==> src/rtl/sync_detect_if.sv <==
// Sync-detector signal bundle: raw sync inputs plus measured timing and status.
interface sync_detect_if;
  logic        hsync_in;
  logic        vsync_in;
  logic [15:0] hcount;
  logic [15:0] vcount;
  logic [15:0] h_total;
  logic [15:0] h_width;
  logic [15:0] v_total;
  logic [15:0] v_width;
  logic        line_start;
  logic        frame_start;
  logic        locked;

  modport master (
    output hsync_in, vsync_in,
    input  hcount, vcount, h_total, h_width, v_total, v_width,
    input  line_start, frame_start, locked
  );

  modport slave (
    input  hsync_in, vsync_in,
    output hcount, vcount, h_total, h_width, v_total, v_width,
    output line_start, frame_start, locked
  );
endinterface

==> src/rtl/sync_detect.sv <==
// Video sync detector: measures line/frame geometry from asynchronous hsync/vsync and
// reports lock once the geometry has repeated for LOCK_FRAMES frames.
module sync_detect #(
  parameter int unsigned LOCK_FRAMES = 2,
  parameter logic [15:0] H_TIMEOUT   = 16'hFFFF
) (
  input logic          clk,
  input logic          rst,
  sync_detect_if.slave bus
);

  typedef enum logic [1:0] {StSearch, StVerify, StLocked} state_e;

  localparam logic [2:0]  LockCnt = 3'(LOCK_FRAMES);
  localparam logic [15:0] CntMax  = 16'hFFFF;

  logic        hs_meta_q, hs_s_q, hs_d_q;
  logic        vs_meta_q, vs_s_q, vs_d_q;
  logic        hs_rise, hs_fall, vs_rise, vs_fall;
  logic [15:0] hcount_q, hcount_d, vcount_q, vcount_d;
  logic [15:0] h_total_q, h_total_d, h_width_q, h_width_d;
  logic [15:0] v_total_q, v_total_d, v_width_q, v_width_d;
  logic        h_valid_q, h_valid_d, v_valid_q, v_valid_d;
  logic        h_err_q, h_err_d, h_err_now, h_line_err;
  logic        line_start_q, frame_start_q;
  logic        timeout, h_upd, v_upd, eval;
  logic [15:0] hcount_inc, v_meas;
  logic [63:0] cur_meas, snap_q, snap_d;
  logic        snap_valid_q, snap_valid_d;
  logic [2:0]  match_cnt_q, match_cnt_d;
  state_e      state_q, state_d;

  always_ff @(posedge clk or posedge rst) begin
    if (rst) begin
      hs_meta_q <= 1'b0;
      hs_s_q    <= 1'b0;
      hs_d_q    <= 1'b0;
      vs_meta_q <= 1'b0;
      vs_s_q    <= 1'b0;
      vs_d_q    <= 1'b0;
    end else begin
      hs_meta_q <= bus.hsync_in;
      hs_s_q    <= hs_meta_q;
      hs_d_q    <= hs_s_q;
      vs_meta_q <= bus.vsync_in;
      vs_s_q    <= vs_meta_q;
      vs_d_q    <= vs_s_q;
    end
  end

  assign hs_rise = hs_s_q & ~hs_d_q;
  assign hs_fall = ~hs_s_q & hs_d_q;
  assign vs_rise = vs_s_q & ~vs_d_q;
  assign vs_fall = ~vs_s_q & vs_d_q;

  assign timeout    = (hcount_q == H_TIMEOUT);
  assign hcount_inc = hcount_q + 16'd1;
  // Measurements are suppressed on the timeout cycle so hcount+1 can never wrap.
  assign h_upd      = h_valid_q & ~timeout;
  assign v_upd      = v_valid_q & ~timeout;
  assign h_line_err = hs_rise & h_upd & (hcount_inc != h_total_q);
  assign h_err_now  = h_err_q | h_line_err;
  // Line count including a line starting on this very cycle.
  assign v_meas     = (hs_rise && vcount_q != CntMax) ? vcount_q + 16'd1 : vcount_q;
  assign eval       = vs_rise & v_upd;
  assign cur_meas   = {h_total_q, h_width_q, v_meas, v_width_q};

  always_comb begin
    hcount_d  = hcount_q;
    vcount_d  = v_meas;
    h_total_d = h_total_q;
    h_width_d = h_width_q;
    v_total_d = v_total_q;
    v_width_d = v_width_q;
    h_valid_d = h_valid_q;
    v_valid_d = v_valid_q;
    h_err_d   = h_err_now;

    if (hs_rise) begin
      hcount_d  = 16'd0;
      h_valid_d = 1'b1;
      if (h_upd) h_total_d = hcount_inc;
    end else begin
      if (!timeout) hcount_d = hcount_inc;
      if (timeout) h_valid_d = 1'b0;
    end
    if (hs_fall && h_upd) h_width_d = hcount_inc;

    if (vs_rise) begin
      vcount_d  = 16'd0;
      v_valid_d = 1'b1;
      h_err_d   = 1'b0;
      if (v_upd) v_total_d = v_meas;
    end
    if (vs_fall && v_upd) v_width_d = v_meas;

    if (timeout) begin
      v_valid_d = 1'b0;
      h_err_d   = 1'b0;
    end
  end

  always_ff @(posedge clk or posedge rst) begin
    if (rst) begin
      hcount_q      <= 16'd0;
      vcount_q      <= 16'd0;
      h_total_q     <= 16'd0;
      h_width_q     <= 16'd0;
      v_total_q     <= 16'd0;
      v_width_q     <= 16'd0;
      h_valid_q     <= 1'b0;
      v_valid_q     <= 1'b0;
      h_err_q       <= 1'b0;
      line_start_q  <= 1'b0;
      frame_start_q <= 1'b0;
    end else begin
      hcount_q      <= hcount_d;
      vcount_q      <= vcount_d;
      h_total_q     <= h_total_d;
      h_width_q     <= h_width_d;
      v_total_q     <= v_total_d;
      v_width_q     <= v_width_d;
      h_valid_q     <= h_valid_d;
      v_valid_q     <= v_valid_d;
      h_err_q       <= h_err_d;
      line_start_q  <= hs_rise;
      frame_start_q <= vs_rise;
    end
  end

  // Lock FSM: one evaluation per frame, against the geometry snapshot of the previous one.
  always_comb begin
    state_d      = state_q;
    snap_d       = snap_q;
    snap_valid_d = snap_valid_q;
    match_cnt_d  = match_cnt_q;

    if (timeout) begin
      state_d      = StSearch;
      snap_valid_d = 1'b0;
      match_cnt_d  = 3'd0;
    end else if (eval) begin
      if (snap_valid_q && (cur_meas == snap_q) && !h_err_now) begin
        match_cnt_d = (match_cnt_q == LockCnt) ? LockCnt : match_cnt_q + 3'd1;
        state_d     = (match_cnt_d == LockCnt) ? StLocked : StVerify;
      end else begin
        snap_d       = cur_meas;
        snap_valid_d = 1'b1;
        match_cnt_d  = 3'd0;
        state_d      = StVerify;
      end
    end
  end

  always_ff @(posedge clk or posedge rst) begin
    if (rst) begin
      state_q      <= StSearch;
      snap_q       <= 64'd0;
      snap_valid_q <= 1'b0;
      match_cnt_q  <= 3'd0;
    end else begin
      state_q      <= state_d;
      snap_q       <= snap_d;
      snap_valid_q <= snap_valid_d;
      match_cnt_q  <= match_cnt_d;
    end
  end

  assign bus.hcount      = hcount_q;
  assign bus.vcount      = vcount_q;
  assign bus.h_total     = h_total_q;
  assign bus.h_width     = h_width_q;
  assign bus.v_total     = v_total_q;
  assign bus.v_width     = v_width_q;
  assign bus.line_start  = line_start_q;
  assign bus.frame_start = frame_start_q;
  assign bus.locked      = (state_q == StLocked);

endmodule

==> src/flat_wrapper.sv <==
// flat-port wrapper written by rule: the top's interface ports become plain ports
module sync_detect_flat 
#(
  parameter int unsigned LOCK_FRAMES = 2,
  parameter logic [15:0] H_TIMEOUT   = 16'hFFFF
)
  (clk, rst, bus_hsync_in, bus_vsync_in, bus_hcount, bus_vcount, bus_h_total, bus_h_width, bus_v_total, bus_v_width, bus_line_start, bus_frame_start, bus_locked);
  sync_detect_if bus_i ();
  input logic clk;
  input logic rst;
  input wire logic [$bits(bus_i.hsync_in)-1:0] bus_hsync_in;
  input wire logic [$bits(bus_i.vsync_in)-1:0] bus_vsync_in;
  output wire logic [$bits(bus_i.hcount)-1:0] bus_hcount;
  output wire logic [$bits(bus_i.vcount)-1:0] bus_vcount;
  output wire logic [$bits(bus_i.h_total)-1:0] bus_h_total;
  output wire logic [$bits(bus_i.h_width)-1:0] bus_h_width;
  output wire logic [$bits(bus_i.v_total)-1:0] bus_v_total;
  output wire logic [$bits(bus_i.v_width)-1:0] bus_v_width;
  output wire logic [$bits(bus_i.line_start)-1:0] bus_line_start;
  output wire logic [$bits(bus_i.frame_start)-1:0] bus_frame_start;
  output wire logic [$bits(bus_i.locked)-1:0] bus_locked;
  assign bus_i.hsync_in = bus_hsync_in;
  assign bus_i.vsync_in = bus_vsync_in;
  assign bus_hcount = bus_i.hcount;
  assign bus_vcount = bus_i.vcount;
  assign bus_h_total = bus_i.h_total;
  assign bus_h_width = bus_i.h_width;
  assign bus_v_total = bus_i.v_total;
  assign bus_v_width = bus_i.v_width;
  assign bus_line_start = bus_i.line_start;
  assign bus_frame_start = bus_i.frame_start;
  assign bus_locked = bus_i.locked;
  sync_detect #(.LOCK_FRAMES(LOCK_FRAMES), .H_TIMEOUT(H_TIMEOUT)) u_core (.clk(clk), .rst(rst), .bus(bus_i));
endmodule
==> config.mk <==
export PLATFORM = asap7
export DESIGN_NAME = sync_detect_flat
export DESIGN_NICKNAME = d
export VERILOG_FILES = /design/src/rtl/sync_detect_if.sv /design/src/rtl/sync_detect.sv /design/src/flat_wrapper.sv
export SDC_FILE = /design/constraint.sdc
export NUM_CORES = 1
export LEC_CHECK = 0
export BUFFER_PORTS_ARGS = -buffer_cell BUFx2_ASAP7_75t_R
export CAP_MARGIN = 5
export CORE_UTILIZATION = 35
export CORNER = BC
export DETAILED_ROUTE_END_ITERATION = 8
export GPL_ROUTABILITY_DRIVEN = 1
export PLACE_DENSITY_LB_ADDON = 0.15
export SLEW_MARGIN = 20
export SYNTH_ARGS = -nofsm -noshare
export SYNTH_HDL_FRONTEND = slang
export SYNTH_SLANG_ARGS = --single-unit
==> constraint.sdc <==
# times in ps, capacitances in fF
create_clock -name clk -period 960 [get_ports clk]
set_clock_uncertainty 20 [all_clocks]
set_input_delay 192 -clock clk [delete_from_list [all_inputs] [get_ports clk]]
set_output_delay 192 -clock clk [all_outputs]
set_load 2 [all_outputs]
After elaboration in Yosys (flattened, before gate mapping)
Cells that the tools add are included.
{"block": "word_totals", "elab_cells": 83, "inputBits": 4, "out_inout_bits": 99, "mem_count": 0, "ff_bits": 177, "latch_bits": 0, "ramBits": 0, "rom_bits": 0}
{"block": "op_classes", "div": 0, "eq_ne": 9, "mux": 21, "reduce_logical": 13, "shifts": 0, "n_bitwise": 16, "add_sub_neg": 3, "n_mul": 0, "order_cmp": 0}
{"cell": "64-bit equality test", "count": 1}
{"cell": "16-bit two-way mux", "count": 4}
{"cell": "16-bit by 1-bit adder with 16-bit output (second input constant)", "count": 2}
{"cell": "16-bit equality test (second input constant)", "count": 1}
{"cell": "16-bit inequality test", "count": 1}
{"cell": "16-bit inequality test (second input constant)", "count": 1}
{"cell": "3-bit two-way mux", "count": 4}
{"cell": "1-bit AND", "count": 9}
{"cell": "1-bit two-way mux", "count": 9}
{"cell": "2-bit two-way mux", "count": 4}
{"cell": "3-bit by 2-bit equality test with 1-bit output (second input constant)", "count": 2}
{"cell": "1-bit NOT", "count": 6}
{"cell": "2-bit AND reduction", "count": 3}
{"cell": "2-bit nonzero test", "count": 3}
{"cell": "1-bit logical AND", "count": 5}
{"cell": "2-bit by 1-bit inequality test with 1-bit output (second input constant)", "count": 2}
{"cell": "3-bit by 1-bit adder with 3-bit output (second input constant)", "count": 1}
{"cell": "3-bit AND reduction", "count": 1}
{"cell": "2-bit equality test (second input constant)", "count": 1}
{"cell": "1-bit logical NOT", "count": 1}
{"cell": "1-bit OR", "count": 1}

Logic depth before layout (Yosys ltp)
Gate-level depths: netlist of the first run.
{"block": "logic_depth", "depth_word": 11, "ltp_mapped": 13, "mapped_depth_nobuf": 10}

Worst setup path before layout of the first run
Ideal clock, no wire load.
{"block": "synth_path", "path_type": "register -> register", "from": "register u_core.vcount_q[0], in the netlist u_core.bus.vcount[0]", "to": "register u_core.snap_q[43]", "period_less_slack_ps": 370.2, "slack_ps": 589.8, "t_arrival_ps": 334.7, "path_stages_with_launch": 13, "n_path_buf": 3, "required_time_ps": 924.5, "cell_sequence": "DFFASRHQNx1 > OR3x1 > OR5x1 > BUFx3 > OR5x1 > XNOR2x2 > XNOR2x1 > AND5x1 > AND4x2 > NAND2x1 > BUFx3 > BUFx6f > AOI22x1"}
{"block": "synth_via", "elab_chain_len": 8, "word_cells_on_any_way": 9, "classes_between": "1 x add/sub; 2 x eq/ne; 1 x mux; 1 x bitwise; 4 x reduce/logical"}
{"item": "start, declared", "line_no": "sync_detect.sv:20", "source": "logic [15:0] hcount_q, hcount_d, vcount_q, vcount_d;"}
{"item": "start signal, assigned", "line_no": "sync_detect.sv:118", "source": "vcount_q <= vcount_d;"}
{"item": "branches (longest 2 deep; another with 16-bit by 1-bit adder with 16-bit output)"}
{"item": "16-bit two-way mux (*)", "line_no": "sync_detect.sv:64", "source": "assign v_meas = (hs_rise && vcount_q != CntMax) ? vcount_q + 16'd1 : vcount_q;"}
{"item": "64-bit equality test (*)", "line_no": "sync_detect.sv:143", "source": "if (snap_valid_q && (cur_meas == snap_q) && !h_err_now) begin"}
{"item": "1-bit logical AND (*) (2 in series)", "line_no": "sync_detect.sv:143"}
{"item": "1-bit NOT (no source line) (*)"}
{"item": "3-bit AND reduction (no source line) (*)"}
{"item": "end signal, assigned", "line_no": "sync_detect.sv:163", "source": "snap_q <= snap_d;"}
{"item": "end, declared", "line_no": "sync_detect.sv:28", "source": "logic [63:0] cur_meas, snap_q, snap_d;"}
Mark *: on every way between the ends.
A chain may end at the register's enable or synchronous reset.

Worst setup path in the final report of the first run
{"block": "layout_path", "from": "register u_core.hcount_q[0], in the netlist u_core.bus.hcount[0]", "to": "register u_core.snap_q[28]"}
{"block": "layout_via", "elab_chain_len": 10, "word_cells_on_any_way": 14, "classes_between": "1 x add/sub; 2 x eq/ne; 8 x bitwise; 3 x reduce/logical"}
{"item": "start, declared", "line_no": "sync_detect.sv:20"}
{"item": "start signal, assigned", "line_no": "sync_detect.sv:117", "source": "hcount_q <= hcount_d;"}
{"item": "branches (longest 9 deep; another with 16-bit by 1-bit adder with 16-bit output)"}
{"item": "3-bit AND reduction (no source line) (*)"}
Marks and branches as above.

==> impl_results.md, run 1 <==
* Time the final worst path needs with I/O delays and setup at 623 ps
* CP Max Fanout at 39
* Final global-route overflow total at 0
* Critical Path End Type: register
* Maximum clock path buffer count at 2
* Min-Delay Startpoint: u_core.vs_meta_q$_DFF_PP0_
* Cell count of the worst hold path at 1
* Startpoint of the worst register-to-register path: u_core.bus.hcount[0]$_DFFE_PP0P_
* Failing checks: slew limit
* Vias per cell at 7.17
* Max-Slew Margin vs Limit at -0.112
* Proportion of layout cells with a drive suffix above 1 at 0.301
* RePlAce Congestion at 0.574
* Number of distinct library cells after synthesis at 40
* Highest ir drop seen on vdd at 0.00145 V
* Combined area of the multi-input logic cells at 63.1 um^2
* Port Buffer Count at 102
* Clock-pin slew of the registers on the worst-case setup and hold paths at 14 ps
* Worst Max-Slew Pin Slew at 356 ps
* Critical path startpoint category: register
* Total inserted antenna cells at 0
* Fin worst setup slack at 337 ps
* WL final at 3.49 mm
* Wire length of the first global-routing pass at 5.18 mm
* Initial DRT Pass Iterations at 4
* Mean routed wirelength per cell at 2.56 um
* Number of inserted filler cells in the final layout at 2052
* Placed wire-length estimate at 2.56 mm
* Clock tree from TritonCTS: built
* Sum of negative setup slack at 0 ps
* Worst setup path category: register to register
* Synthesized instance count at 950
* 1st-iter DRT viols at 259
* Clock sink count at 177
* Overall die height at 22.1 um
* Share of Yosys cell area claimed by the top area cell type at 0.473
* Post-CTS sizing at 0
* CTS H-tree depth at 4
* Final hold slack at 11.9 ps
* Setup repair after global routing missed its margin: false
* Netlist area before placement at 142 um^2
* Synth warn at 1
* Hold Path Class: register to register
* Number of vias after detailed routing at 9785
* Number of global-route vias before repair at 8684
* Share of the clock period used by the worst path at 0.649
* R2R cell count at 10
* Final setup viols at 0
* Beginning of the critical path: u_core.bus.hcount[0]$_DFFE_PP0P_
* Cell accounting for the most synthesized area: DFFASRHQNx1_ASAP7_75t_R
* Final Max Slew Viols at 40
* Leakage power figure at 0.0812 uW
* Leading cell types in the layout, fill and taps excluded: DFFASRHQNx1_ASAP7_75t_R (177), TIEHIx1_ASAP7_75t_R (177), INVx1_ASAP7_75t_R (152)
* Achievable frequency at 1610 MHz
* Arrival time of data at the critical path endpoint at 653 ps
* Count of antenna-violating nets left after detailed routing at 0
* CTS Buf Count at 17
* Pre-CTS WS at 364 ps
* Area delta synth->final at 14.2%
* Ranking of synthesized cells by area: DFFASRHQNx1_ASAP7_75t_R (47%), AND2x2_ASAP7_75t_R (6.6%), AOI22x1_ASAP7_75t_R (5.2%)
* Overall Global Routing Usage at 0.0868
* Mean instance size in the synthesized netlist at 0.149 um^2
* Core area at 401 um^2
* Number of register bits inferred by synthesis at 177
* Die area at 490 um^2
* Die Width at 22.1 um
* Post-synthesis sequential area ratio at 0.473
* Required time of the critical path at 991 ps
* Cts-stage hold buffer count at 0
* Root buffer cell: BUFx4_ASAP7_75t_R
* Starting utilization of the core area at 0.353
* Boundary pin count at 103
* Area taken by flip-flops and latches at 67.1 um^2
* Clock latency on the worst-skew pair at 67 ps
* Pwr/cell area at 4020 nW/um^2
* DRC at 0
* Result of the run: finished with violations
* Maximum number of pins on one net before global-route repair at 131
* # Max-Cap Violations at 0
* Number of rows in the core area at 74
* Final nets at 1207
* Hold Vio Cnt, Final at 0
* Total setup buffers inserted after CTS at 0
[area by class of cell]
| class | count | area share |
|---|---|---|
| flip-flops and latches | 177 | 0.414 |
| well taps | 148 | 0.0267 |
| clock buffers | 18 | 0.0222 |
| multi-input cells | 570 | 0.390 |
| repair buffers | 106 | 0.0484 |
| inverters | 154 | 0.0419 |
| clock inverters | 14 | 0.00900 |
| tie cells | 177 | 0.0478 |
[critical path, cell delays in order (launching register included)]
cell	delay, ps
DFFASRHQNx1_ASAP7_75t_R	64
OR5x1_ASAP7_75t_R	71
OR5x1_ASAP7_75t_R	53
NOR3x1_ASAP7_75t_R	66
OR3x1_ASAP7_75t_R	64
AO21x1_ASAP7_75t_R	24
OAI21x1_ASAP7_75t_R	10
NOR2x1_ASAP7_75t_R	21
AO21x2_ASAP7_75t_R	72
BUFx3_ASAP7_75t_R	64
AO22x1_ASAP7_75t_R	32
[flip-flops by register name, indices dropped and copies added (netlist names), 2 cells and up]
name,flops
u_core.bus.hcount,16
u_core.bus.v_width,16
u_core.state_q,2
u_core.bus.v_total,16
u_core.bus.vcount,16
u_core.match_cnt_q,3
u_core.bus.h_width,16
u_core.bus.h_total,16
u_core.snap_q,64
[worst paths after layout]
| kind | endpoint | slack [ps] |
|---|---|---|
| worst min-delay path | u_core.vs_s_q$_DFF_PP0_ | 12 |
| worst min register to register | u_core.vs_s_q$_DFF_PP0_ | 12 |
| max in group asynchronous | u_core.vs_d_q$_DFF_PP0_ | 630 |
| worst max-delay path | u_core.snap_q[28]$_DFFE_PP0P_ | 337 |
| min in group asynchronous | u_core.bus.v_width[10]$_DFFE_PP0P_ | 119 |
| worst max register to register | u_core.snap_q[28]$_DFFE_PP0P_ | 337 |
[synth_stat cells (all sizes together)]
library cell / instances
AOI221: 2
OR2: 11
INV: 154
BUF: 48
NAND3: 2
OA211: 6
OA21: 39
OA22: 1
OA222: 1
TIEHI: 1
AO21: 65
AND4: 10
NAND2: 31
NOR2: 31
NOR3: 8
XOR2: 18
AO32: 2
AND5: 5
AND2: 107
AND3: 15
OAI21: 10
AO22: 28
DFFASRHQN: 177
OAI22: 12
AOI211: 3
AO222: 1
XNOR2: 40
OR4: 23
AOI21: 6
OR3: 25
AOI22: 51
OR5: 13
AO221: 4
[layer usage]
| layer | routed length [um] | track usage |
|---|---|---|
| M2 | 1420 | 0.205 |
| M3 | 1760 | 0.176 |
| M4 | 250 | 0.0280 |
| M5 | 63 | 0.0156 |
| M6 | 0 | 0 |
| M7 | 0 | 0 |
[per-stage QoR]
step / util / instance area (um^2) / cells / power (uW)
3_3_place_gp: 0.391 / 157 / 1332 / 424
5_1_grt: 0.403 / 162 / 1364 / 672
2_1_floorplan: - / 150 / 1126 / 394
4_1_cts: 0.403 / 162 / 1364 / 654
6_report: 0.403 / 162 / 1364 / 651
3_5_place_dp: 0.391 / 157 / 1332 / 424
[logic make-up after synthesis]
logic type / after synthesis / synth area share
compound gates: 231 / 0.193
xor+xnor: 58 / 0.0658
flops: 177 / 0.473
buf+inv: 202 / 0.0820
other cells: 1 / 0.000308
simple gates: 281 / 0.186
[where the power goes]
part,switching [uW],leakage [uW],internal (uW),total (uW)
Combinational,78.3,0.0577,80.9,159
Sequential,32.4,0.0192,228,261
Clock,116,0.00438,115,231
Power figures use the tool's default switching activity.
==> run 2, diff against run 1 <==
--- a/config.mk
+++ b/config.mk
@@ -5,6 +5,7 @@
 export SDC_FILE = /design/constraint.sdc
 export NUM_CORES = 1
 export LEC_CHECK = 0
+export ABC_AREA = 1
 export BUFFER_PORTS_ARGS = -buffer_cell BUFx2_ASAP7_75t_R
 export CAP_MARGIN = 5
 export CORE_UTILIZATION = 35
==> constraint.sdc (replaced) <==
# times in ps, capacitances in fF
create_clock -name clk -period 500 [get_ports clk]
set_clock_uncertainty 20 [all_clocks]
set_input_delay 100 -clock clk [delete_from_list [all_inputs] [get_ports clk]]
set_output_delay 100 -clock clk [all_outputs]
set_load 2 [all_outputs]
==> run 2 against run 1 <==
  * The run now ends clean
  * Sequential power grew 60%
  * Global-route usage down 0.32 points
  * Wire length grew 2.6%
  * Largest cell class is now multi-input gates
  * Highest routed layer unchanged
==> impl_results.md, run 2 <==
* 1st-iter DRT viols at 218 (-16%)
* Leakage power figure at 0.0900 uW (+11%)
* Number of rows in the core area at 77 (+4.1%)
* M4 wire len at 222 um (-11%)
* Critical Path End Type: register
* Gate family responsible for the most delay along the worst path: simple AND/OR/NAND/NOR gates
* Cts-stage hold buffer count at 0 (unchanged)
* Mean instance size in the synthesized netlist at 0.134 um^2 (-10%)
* Highest ir drop seen on vdd at 0.00285 V (+97%)
* DRC at 0 (unchanged)
* Worst Max-Slew Pin Slew at 168 ps (-188 ps)
* Clock sink count at 177 (unchanged)
* Post-synthesis sequential area ratio at 0.436 (-0.0368)
* Final Max Slew Viols at 0 (-100%)
* Overall die height at 23.0 um (+3.8%)
* CP peak stage delay at 62 ps (-10 ps)
* Max-Slew Margin vs Limit at 0.476 (+0.588)
* Hold Vio Cnt, Final at 0 (unchanged)
* Share of the clock period used by the worst path at 0.841 (+0.192)
* Wire length of the first global-routing pass at 5.37 mm (+3.7%)
* Netlist area before placement at 154 um^2 (+8.4%)
* Total setup buffers inserted after CTS at 0 (unchanged)
* Die area at 527 um^2 (+7.7%)
* Synth warn at 1 (unchanged)
* Achievable frequency at 2380 MHz (+48%)
* CP Max Fanout at 48 (+23%)
* Final setup viols at 0 (unchanged)
* Core area at 434 um^2 (+8.2%)
* Boundary pin count at 103 (unchanged)
* Area delta synth->final at 14.0%
* Placed cell area at 171 um^2 (+8.9%)
* Cell accounting for the most synthesized area: DFFASRHQNx1_ASAP7_75t_R
* Proportion of layout cells with a drive suffix above 1 at 0.182 (-0.119)
* Overall Global Routing Usage at 0.0837 (-0.00315)
* CP max-delay cell: DFFASRHQNx1_ASAP7_75t_R
* Most frequent cell after synthesis: NAND2x1_ASAP7_75t_R
* # Max-Cap Violations at 0 (unchanged)
* Pwr/cell area at 6850 nW/um^2 (+70%)
* M2 routed wirelength after detailed routing at 1.49 mm (+4.9%)
* Root buffer cell: BUFx4_ASAP7_75t_R
* Result of the run: complete, no violations
* M3 Wirelength at 1.80 mm (+2.2%)
* Overall power of the completed layout at 1200 uW (+85%)
* CTS H-tree depth at 4 (unchanged)
* Leading cell types by count after synthesis: NAND2x1_ASAP7_75t_R (277), INVx1_ASAP7_75t_R (188), DFFASRHQNx1_ASAP7_75t_R (177)
* Clock tree from TritonCTS: built
* Vias per cell at 6.44 (-10%)
* Die Width at 23.0 um (+3.8%)
* Crit-path cells: NOR2x2, NAND2x2, NOR2x2, AND3x1, NOR2x1, XOR2x2, NOR2x1, NAND2x1, NOR3x1, OAI21x1, OAI21x1, BUFx6f, NAND2x1, NAND2x2
* Register containing the most flip-flops in the final layout: u_core.snap_q
* Total inserted antenna cells at 0 (unchanged)
* Mean routed wirelength per cell at 2.26 um (-12%)
* Final nets at 1426 (+18%)
* Clock latency on the worst-skew pair at 67 ps (about the same)
* Required time of the critical path at 540 ps (-451 ps)
* Synthesized instance count at 1145 (+21%)
* Placed wire-length estimate at 2.63 mm (+2.6%)
* Leading cell types in the layout, fill and taps excluded: NAND2x1_ASAP7_75t_R (277), INVx1_ASAP7_75t_R (187), DFFASRHQNx1_ASAP7_75t_R (177), TIEHIx1_ASAP7_75t_R (177), NOR2x1_ASAP7_75t_R (148)
* Share of flip-flops with an asynchronous set or reset at 1.00 (unchanged)
* Post-CTS sizing at 0 (unchanged)
* Maximum number of pins on one net before global-route repair at 56 (-57%)
* Initial DRT Pass Iterations at 4 (unchanged)
* Final cell utilization of the core at 0.404 (about the same)
* Count of antenna-violating nets left after detailed routing at 0 (unchanged)
* CTS Buf Count at 17 (unchanged)
* Hold Path Class: register to register
* RePlAce Congestion at 0.553 (-3.6%)
* Number of register bits inferred by synthesis at 177 (unchanged)
* Sum of negative setup slack at 0 ps (unchanged)
* Number of distinct library cells after synthesis at 30 (-25%)
* Critical path startpoint category: register
* Commonest non-fill, non-tap cell in the layout: NAND2x1_ASAP7_75t_R
* Final hold slack at 12.3 ps (+0.430 ps)
* Number of buffers and inverters on the critical path at 1 (unchanged)
* Starting utilization of the core area at 0.354 (+0.000625)
* Time the final worst path needs with I/O delays and setup at 420 ps (-202 ps)
* Most instantiated flip-flop cell in the synthesis netlist: DFFASRHQNx1_ASAP7_75t_R
* Number of global-route vias before repair at 9268 (+6.7%)
* Worst setup path category: register to register
* Final global-route overflow total at 0 (unchanged)
* Port Buffer Count at 102 (unchanged)
* Post-route standard cell area excluding fillers at 175 um^2 (+8.3%)
* Number of inserted filler cells in the final layout at 2322 (+13%)
* Arrival time of data at the critical path endpoint at 460 ps (-193 ps)
* Maximum clock path buffer count at 2 (unchanged)
* Flip-flop count of the largest register, all copies and words added at 64 (unchanged)
* Register-to-register setup slack at 80 ps (-258 ps)
* Number of vias after detailed routing at 10200 (+4.3%)
* WL final at 3.58 mm (+2.6%)
* Setup repair after global routing missed its margin: false
* Share of Yosys cell area claimed by the top area cell type at 0.436 (-0.0368)
* Ranking of synthesized cells by area: DFFASRHQNx1_ASAP7_75t_R (44%), NAND2x1_ASAP7_75t_R (16%), NOR2x1_ASAP7_75t_R (8.4%)
* Clock-pin slew of the registers on the worst-case setup and hold paths at 12 ps (-2 ps)
-- run 2: changes by cell type after synthesis, sizes merged, moves of 31 or more --
cell   previous run  this run
NOR2             31       155
XOR2             18        49
OA21             39         3
XNOR2            40         2
INV             154       199
AOI22            51        11
AND2            107        29
NAND2            31       291
-- run 2: cells by family after synthesis --
| logic type | count (synthesis) | synth area share |
|---|---|---|
| xor+xnor | 51 | 0.0532 |
| compound gates | 153 | 0.104 |
| flops | 177 | 0.436 |
| buf+inv | 233 | 0.0844 |
| simple gates | 530 | 0.321 |
| other cells | 1 | 0.000284 |
-- run 2: layer usage --
metal | vias up | share of wire | GRT usage
M7 | - | 0 | 0
M6 | 0 | 0 | 0
M5 | 0 | 0.020 | 0.0215
M4 | 72 | 0.062 | 0.0232
M3 | 409 | 0.50 | 0.170
M2 | 5906 | 0.42 | 0.194
M1 | 3814 | - | -
-- run 2: power by group --
part / switching [uW] / internal [uW] / leakage (uW)
Sequential: 35.4 / 381 / 0.0182
Clock: 189 / 245 / 0.00415
Combinational: 207 / 142 / 0.0677
-- run 2: final cells by class --
class | count | area, um^2 | share of cell area
clock buffer | 27 | 4.56 | 0.0260
inverter | 199 | 8.89 | 0.0507
multi-input combinational | 734 | 73.7 | 0.420
sequential | 177 | 67.1 | 0.383
tap | 154 | 4.49 | 0.0256
tie | 177 | 7.74 | 0.0442
timing repair buffer | 116 | 8.89 | 0.0507
-- run 2: worst paths after layout --
path                                                   from                             to  depth (start not counted)
max                        u_core.bus.hcount[0]$_DFFE_PP0P_   u_core.snap_q[1]$_DFFE_PP0P_                         14
min reg2reg                      u_core.vs_meta_q$_DFF_PP0_        u_core.vs_s_q$_DFF_PP0_                          1
min in group asynchronous                               rst  u_core.snap_q[61]$_DFFE_PP0P_                          2
max in group asynchronous                               rst  u_core.snap_q[33]$_DFFE_PP0P_                          3
max reg2reg                u_core.bus.hcount[0]$_DFFE_PP0P_   u_core.snap_q[1]$_DFFE_PP0P_                         14
min                              u_core.vs_meta_q$_DFF_PP0_        u_core.vs_s_q$_DFF_PP0_                          1
-- run 2: metrics by stage --
step           worst slack [ps]  instances
2_1_floorplan              46.5       1321
3_3_place_gp                101       1557
3_5_place_dp               97.0       1557
4_1_cts                    93.7       1584
5_1_grt                    65.0       1584
6_report                   79.7       1584
==> run 3, diff against run 2 <==
--- a/config.mk
+++ b/config.mk
@@ -5,7 +5,7 @@
 export SDC_FILE = /design/constraint.sdc
 export NUM_CORES = 1
 export LEC_CHECK = 0
-export ABC_AREA = 1
+export ABC_AREA = 0
 export BUFFER_PORTS_ARGS = -buffer_cell BUFx2_ASAP7_75t_R
 export CAP_MARGIN = 5
 export CORE_UTILIZATION = 35
==> constraint.sdc (replaced) <==
# times in ps, capacitances in fF
create_clock -name clk -period 390 [get_ports clk]
set_clock_uncertainty 20 [all_clocks]
set_input_delay 78 -clock clk [delete_from_list [all_inputs] [get_ports clk]]
set_output_delay 78 -clock clk [all_outputs]
set_load 2 [all_outputs]
==> run 3 against run 2 <==
  * Via count decreased by 2.0%
  * Flip-flop and latch count stayed put
  * Worst setup slack worse by 76 ps
  * Hold slack got worse by 0.63 ps
  * Register-to-register slack got worse by 76 ps
  * Wire length is 2.0% higher
  * Core utilization increased by 1.3 points
  * Die area shrank 7.1%
  * First-iteration DRC count shrank 15%
  * Critical path depth fell by 2
  * Non-clock buffer count up 48
  * Global-route usage grew 0.77 points
  * Critical endpoint is now u_core.snap_q[37]$_DFFE_PP0P_
  * Largest power group is now registers
==> impl_results.md, run 3 (synthesis results as in run 1) <==
* M2 track demand over resource at 0.220 (+0.0263)
* Mean routed wirelength per cell at 2.58 um (+14%)
* Leading cell types in the layout, fill and taps excluded: DFFASRHQNx1_ASAP7_75t_R (177), TIEHIx1_ASAP7_75t_R (177), INVx1_ASAP7_75t_R (152)
* Number of global-route vias before repair at 9011 (-2.8%)
* Number of buffers and inverters on the critical path at 3 (+2)
* Starting utilization of the core area at 0.353 (-0.000625)
* Result of the run: complete, no violations
* Core area at 401 um^2 (-7.6%)
* Register-to-register setup slack at 3 ps (-76 ps)
* M3 demand-to-capacity share in global routing at 0.185 (+0.0145)
* Total inserted antenna cells at 0 (unchanged)
* Placed cell area at 162 um^2 (-5.2%)
* Clock latency on the worst-skew pair at 67 ps (about the same)
* Maximum clock path buffer count at 2 (unchanged)
* Number of inserted filler cells in the final layout at 2157 (-7.1%)
* Layer with the highest usage: M2
* # Max-Cap Violations at 0 (unchanged)
* Root buffer cell: BUFx4_ASAP7_75t_R
* Max-Slew Margin vs Limit at 0.286 (-0.189)
* DRC at 0 (unchanged)
* Area delta synth->final at 18.0%
* Crit-path cells: BUFx3, OR5x1, OR4x1, AND3x1, XNOR2x2, OR2x2, AND5x1, AND4x2, BUFx3, NAND2x2, BUFx6f, AOI22x1
* Flip-flop count of the largest register, all copies and words added at 64 (unchanged)
* Proportion of layout cells with a drive suffix above 1 at 0.334 (+0.153)
* M4 usage in global routing at 0.0192 (-0.00397)
* Count of antenna-violating nets left after detailed routing at 0 (unchanged)
* Required time of the critical path at 418 ps (-122 ps)
* Worst setup path category: register to register
* Worst Max-Slew Pin Slew at 228 ps (+60.6 ps)
* Highest ir drop seen on vdd at 0.00358 V (+26%)
* Boundary pin count at 103 (unchanged)
* Clock-pin slew of the registers on the worst-case setup and hold paths at 13 ps (about the same)
* CP Max Fanout at 27 (-44%)
* Time the final worst path needs with I/O delays and setup at 387 ps (-33.7 ps)
* Critical path startpoint category: register
* CTS Buf Count at 17 (unchanged)
* Overall die height at 22.1 um (-3.6%)
* Gate family responsible for the most delay along the worst path: simple AND/OR/NAND/NOR gates
* CTS H-tree depth at 4 (unchanged)
* Pwr/cell area at 9670 nW/um^2 (+41%)
* Share of the clock period used by the worst path at 0.991 (+0.151)
* 1st-iter DRT viols at 186 (-15%)
* Overall power of the completed layout at 1620 uW (+35%)
* Terminus of the critical flop-to-flop path: u_core.snap_q[37]$_DFFE_PP0P_
* Final nets at 1266 (-11%)
* Die Width at 22.1 um (-3.6%)
* Final Max Slew Viols at 0 (unchanged)
* Port Buffer Count at 102 (unchanged)
* Clock tree from TritonCTS: built
* Final setup viols at 0 (unchanged)
* Critical Path End Type: register
* Wire length of the first global-routing pass at 5.41 mm (+0.67%)
* Initial DRT Pass Iterations at 4 (unchanged)
* Hold Vio Cnt, Final at 0 (unchanged)
* Maximum number of pins on one net before global-route repair at 83 (+48%)
* Hold Path Class: register to register
* Final global-route overflow total at 0 (unchanged)
* Achievable frequency at 2590 MHz (+8.7%)
* Setup repair after global routing missed its margin: false
* Register containing the most flip-flops in the final layout: u_core.snap_q
* Most common cell on crit path: BUFx3_ASAP7_75t_R
* Combined area of the multi-input logic cells at 63.2 um^2 (-14%)
* Critical path capture point: u_core.snap_q[37]$_DFFE_PP0P_
* Overall Global Routing Usage at 0.0914 (+0.00767)
* Vias per cell at 7.05 (+9.4%)
* Number of vias after detailed routing at 9998 (-2.0%)
* Leakage power figure at 0.0888 uW (-1.4%)
* CP max-delay cell: DFFASRHQNx1_ASAP7_75t_R
* Die area at 490 um^2 (-7.1%)
* Clock sink count at 177 (unchanged)
* R2R cell count at 12 (-2)
* Number of rows in the core area at 74 (-3.9%)
* CP peak stage delay at 43 ps (-19 ps)
* Sum of negative setup slack at 0 ps (unchanged)
* Startpoint of the worst register-to-register path: u_core.bus.vcount[0]$_DFF_PP0_
* Count of cell instances traversed by the critical path at 12 (-2)
* Placed wire-length estimate at 2.77 mm (+5.3%)
* Beginning of the critical path: u_core.bus.vcount[0]$_DFF_PP0_
* Arrival time of data at the critical path endpoint at 415 ps (-46 ps)
* RePlAce Congestion at 0.593 (+7.2%)
* Area taken by flip-flops and latches at 67.1 um^2 (unchanged)
* WL final at 3.66 mm (+2.0%)
* Post-route standard cell area excluding fillers at 167 um^2 (-4.6%)
[run 3: layout make-up]
| type | instances | share of cell area |
|---|---|---|
| clock inverters | 4 | 0.00200 |
| clock buffers | 24 | 0.0260 |
| repair buffers | 164 | 0.0800 |
| well taps | 148 | 0.0258 |
| tie cells | 177 | 0.0463 |
| multi-input cells | 571 | 0.378 |
| flip-flops and latches | 177 | 0.401 |
| inverters | 154 | 0.0406 |
[run 3: repair_timing]
| item | in CTS | in global routing |
|---|---|---|
| hold endpoints to repair | 2 | 0 |
| resized for setup | 0 | 4 |
| hold buffers | 4 | 0 |
| setup endpoints to repair | 0 | 54 |
| setup buffers | 0 | 3 |
[run 3: worst min path at each step]
stage / end / start / cells after the start
after floorplan: u_core.hs_s_q$_DFF_PP0_ / u_core.hs_meta_q$_DFF_PP0_ / 1
after global placement: u_core.hs_s_q$_DFF_PP0_ / u_core.hs_meta_q$_DFF_PP0_ / 1
after detailed placement: u_core.hs_s_q$_DFF_PP0_ / u_core.hs_meta_q$_DFF_PP0_ / 1
after CTS: u_core.hs_meta_q$_DFF_PP0_ / bus_hsync_in / 3
after global routing: u_core.snap_q[38]$_DFFE_PP0P_ / rst / 3
final: u_core.vs_s_q$_DFF_PP0_ / u_core.vs_meta_q$_DFF_PP0_ / 1
[run 3: per-stage QoR]
stage,hold slack (ps),setup slack (ps),cells,util
floorplan,10.8,19.8,1126,-
global placement,11.6,12.1,1383,0.403
detailed placement,11.8,8.00,1383,0.403
CTS,10.6,4.51,1415,0.416
global route,8.56,1.22,1419,0.417
finish,11.7,3.39,1419,0.417
[run 3: per-layer routing]
layer  part of all wire  wire length, um
M7                    0                0
M6                    0                0
M5                0.022               80
M4                0.062              226
M3                 0.50             1820
M2                 0.42             1530
[run 3: power breakdown]
part / switching [uW] / internal [uW] / total [uW]
clock network: 251 / 310 / 561
logic: 210 / 215 / 425
registers: 69.1 / 562 / 631
total: 531 / 1090 / 1620
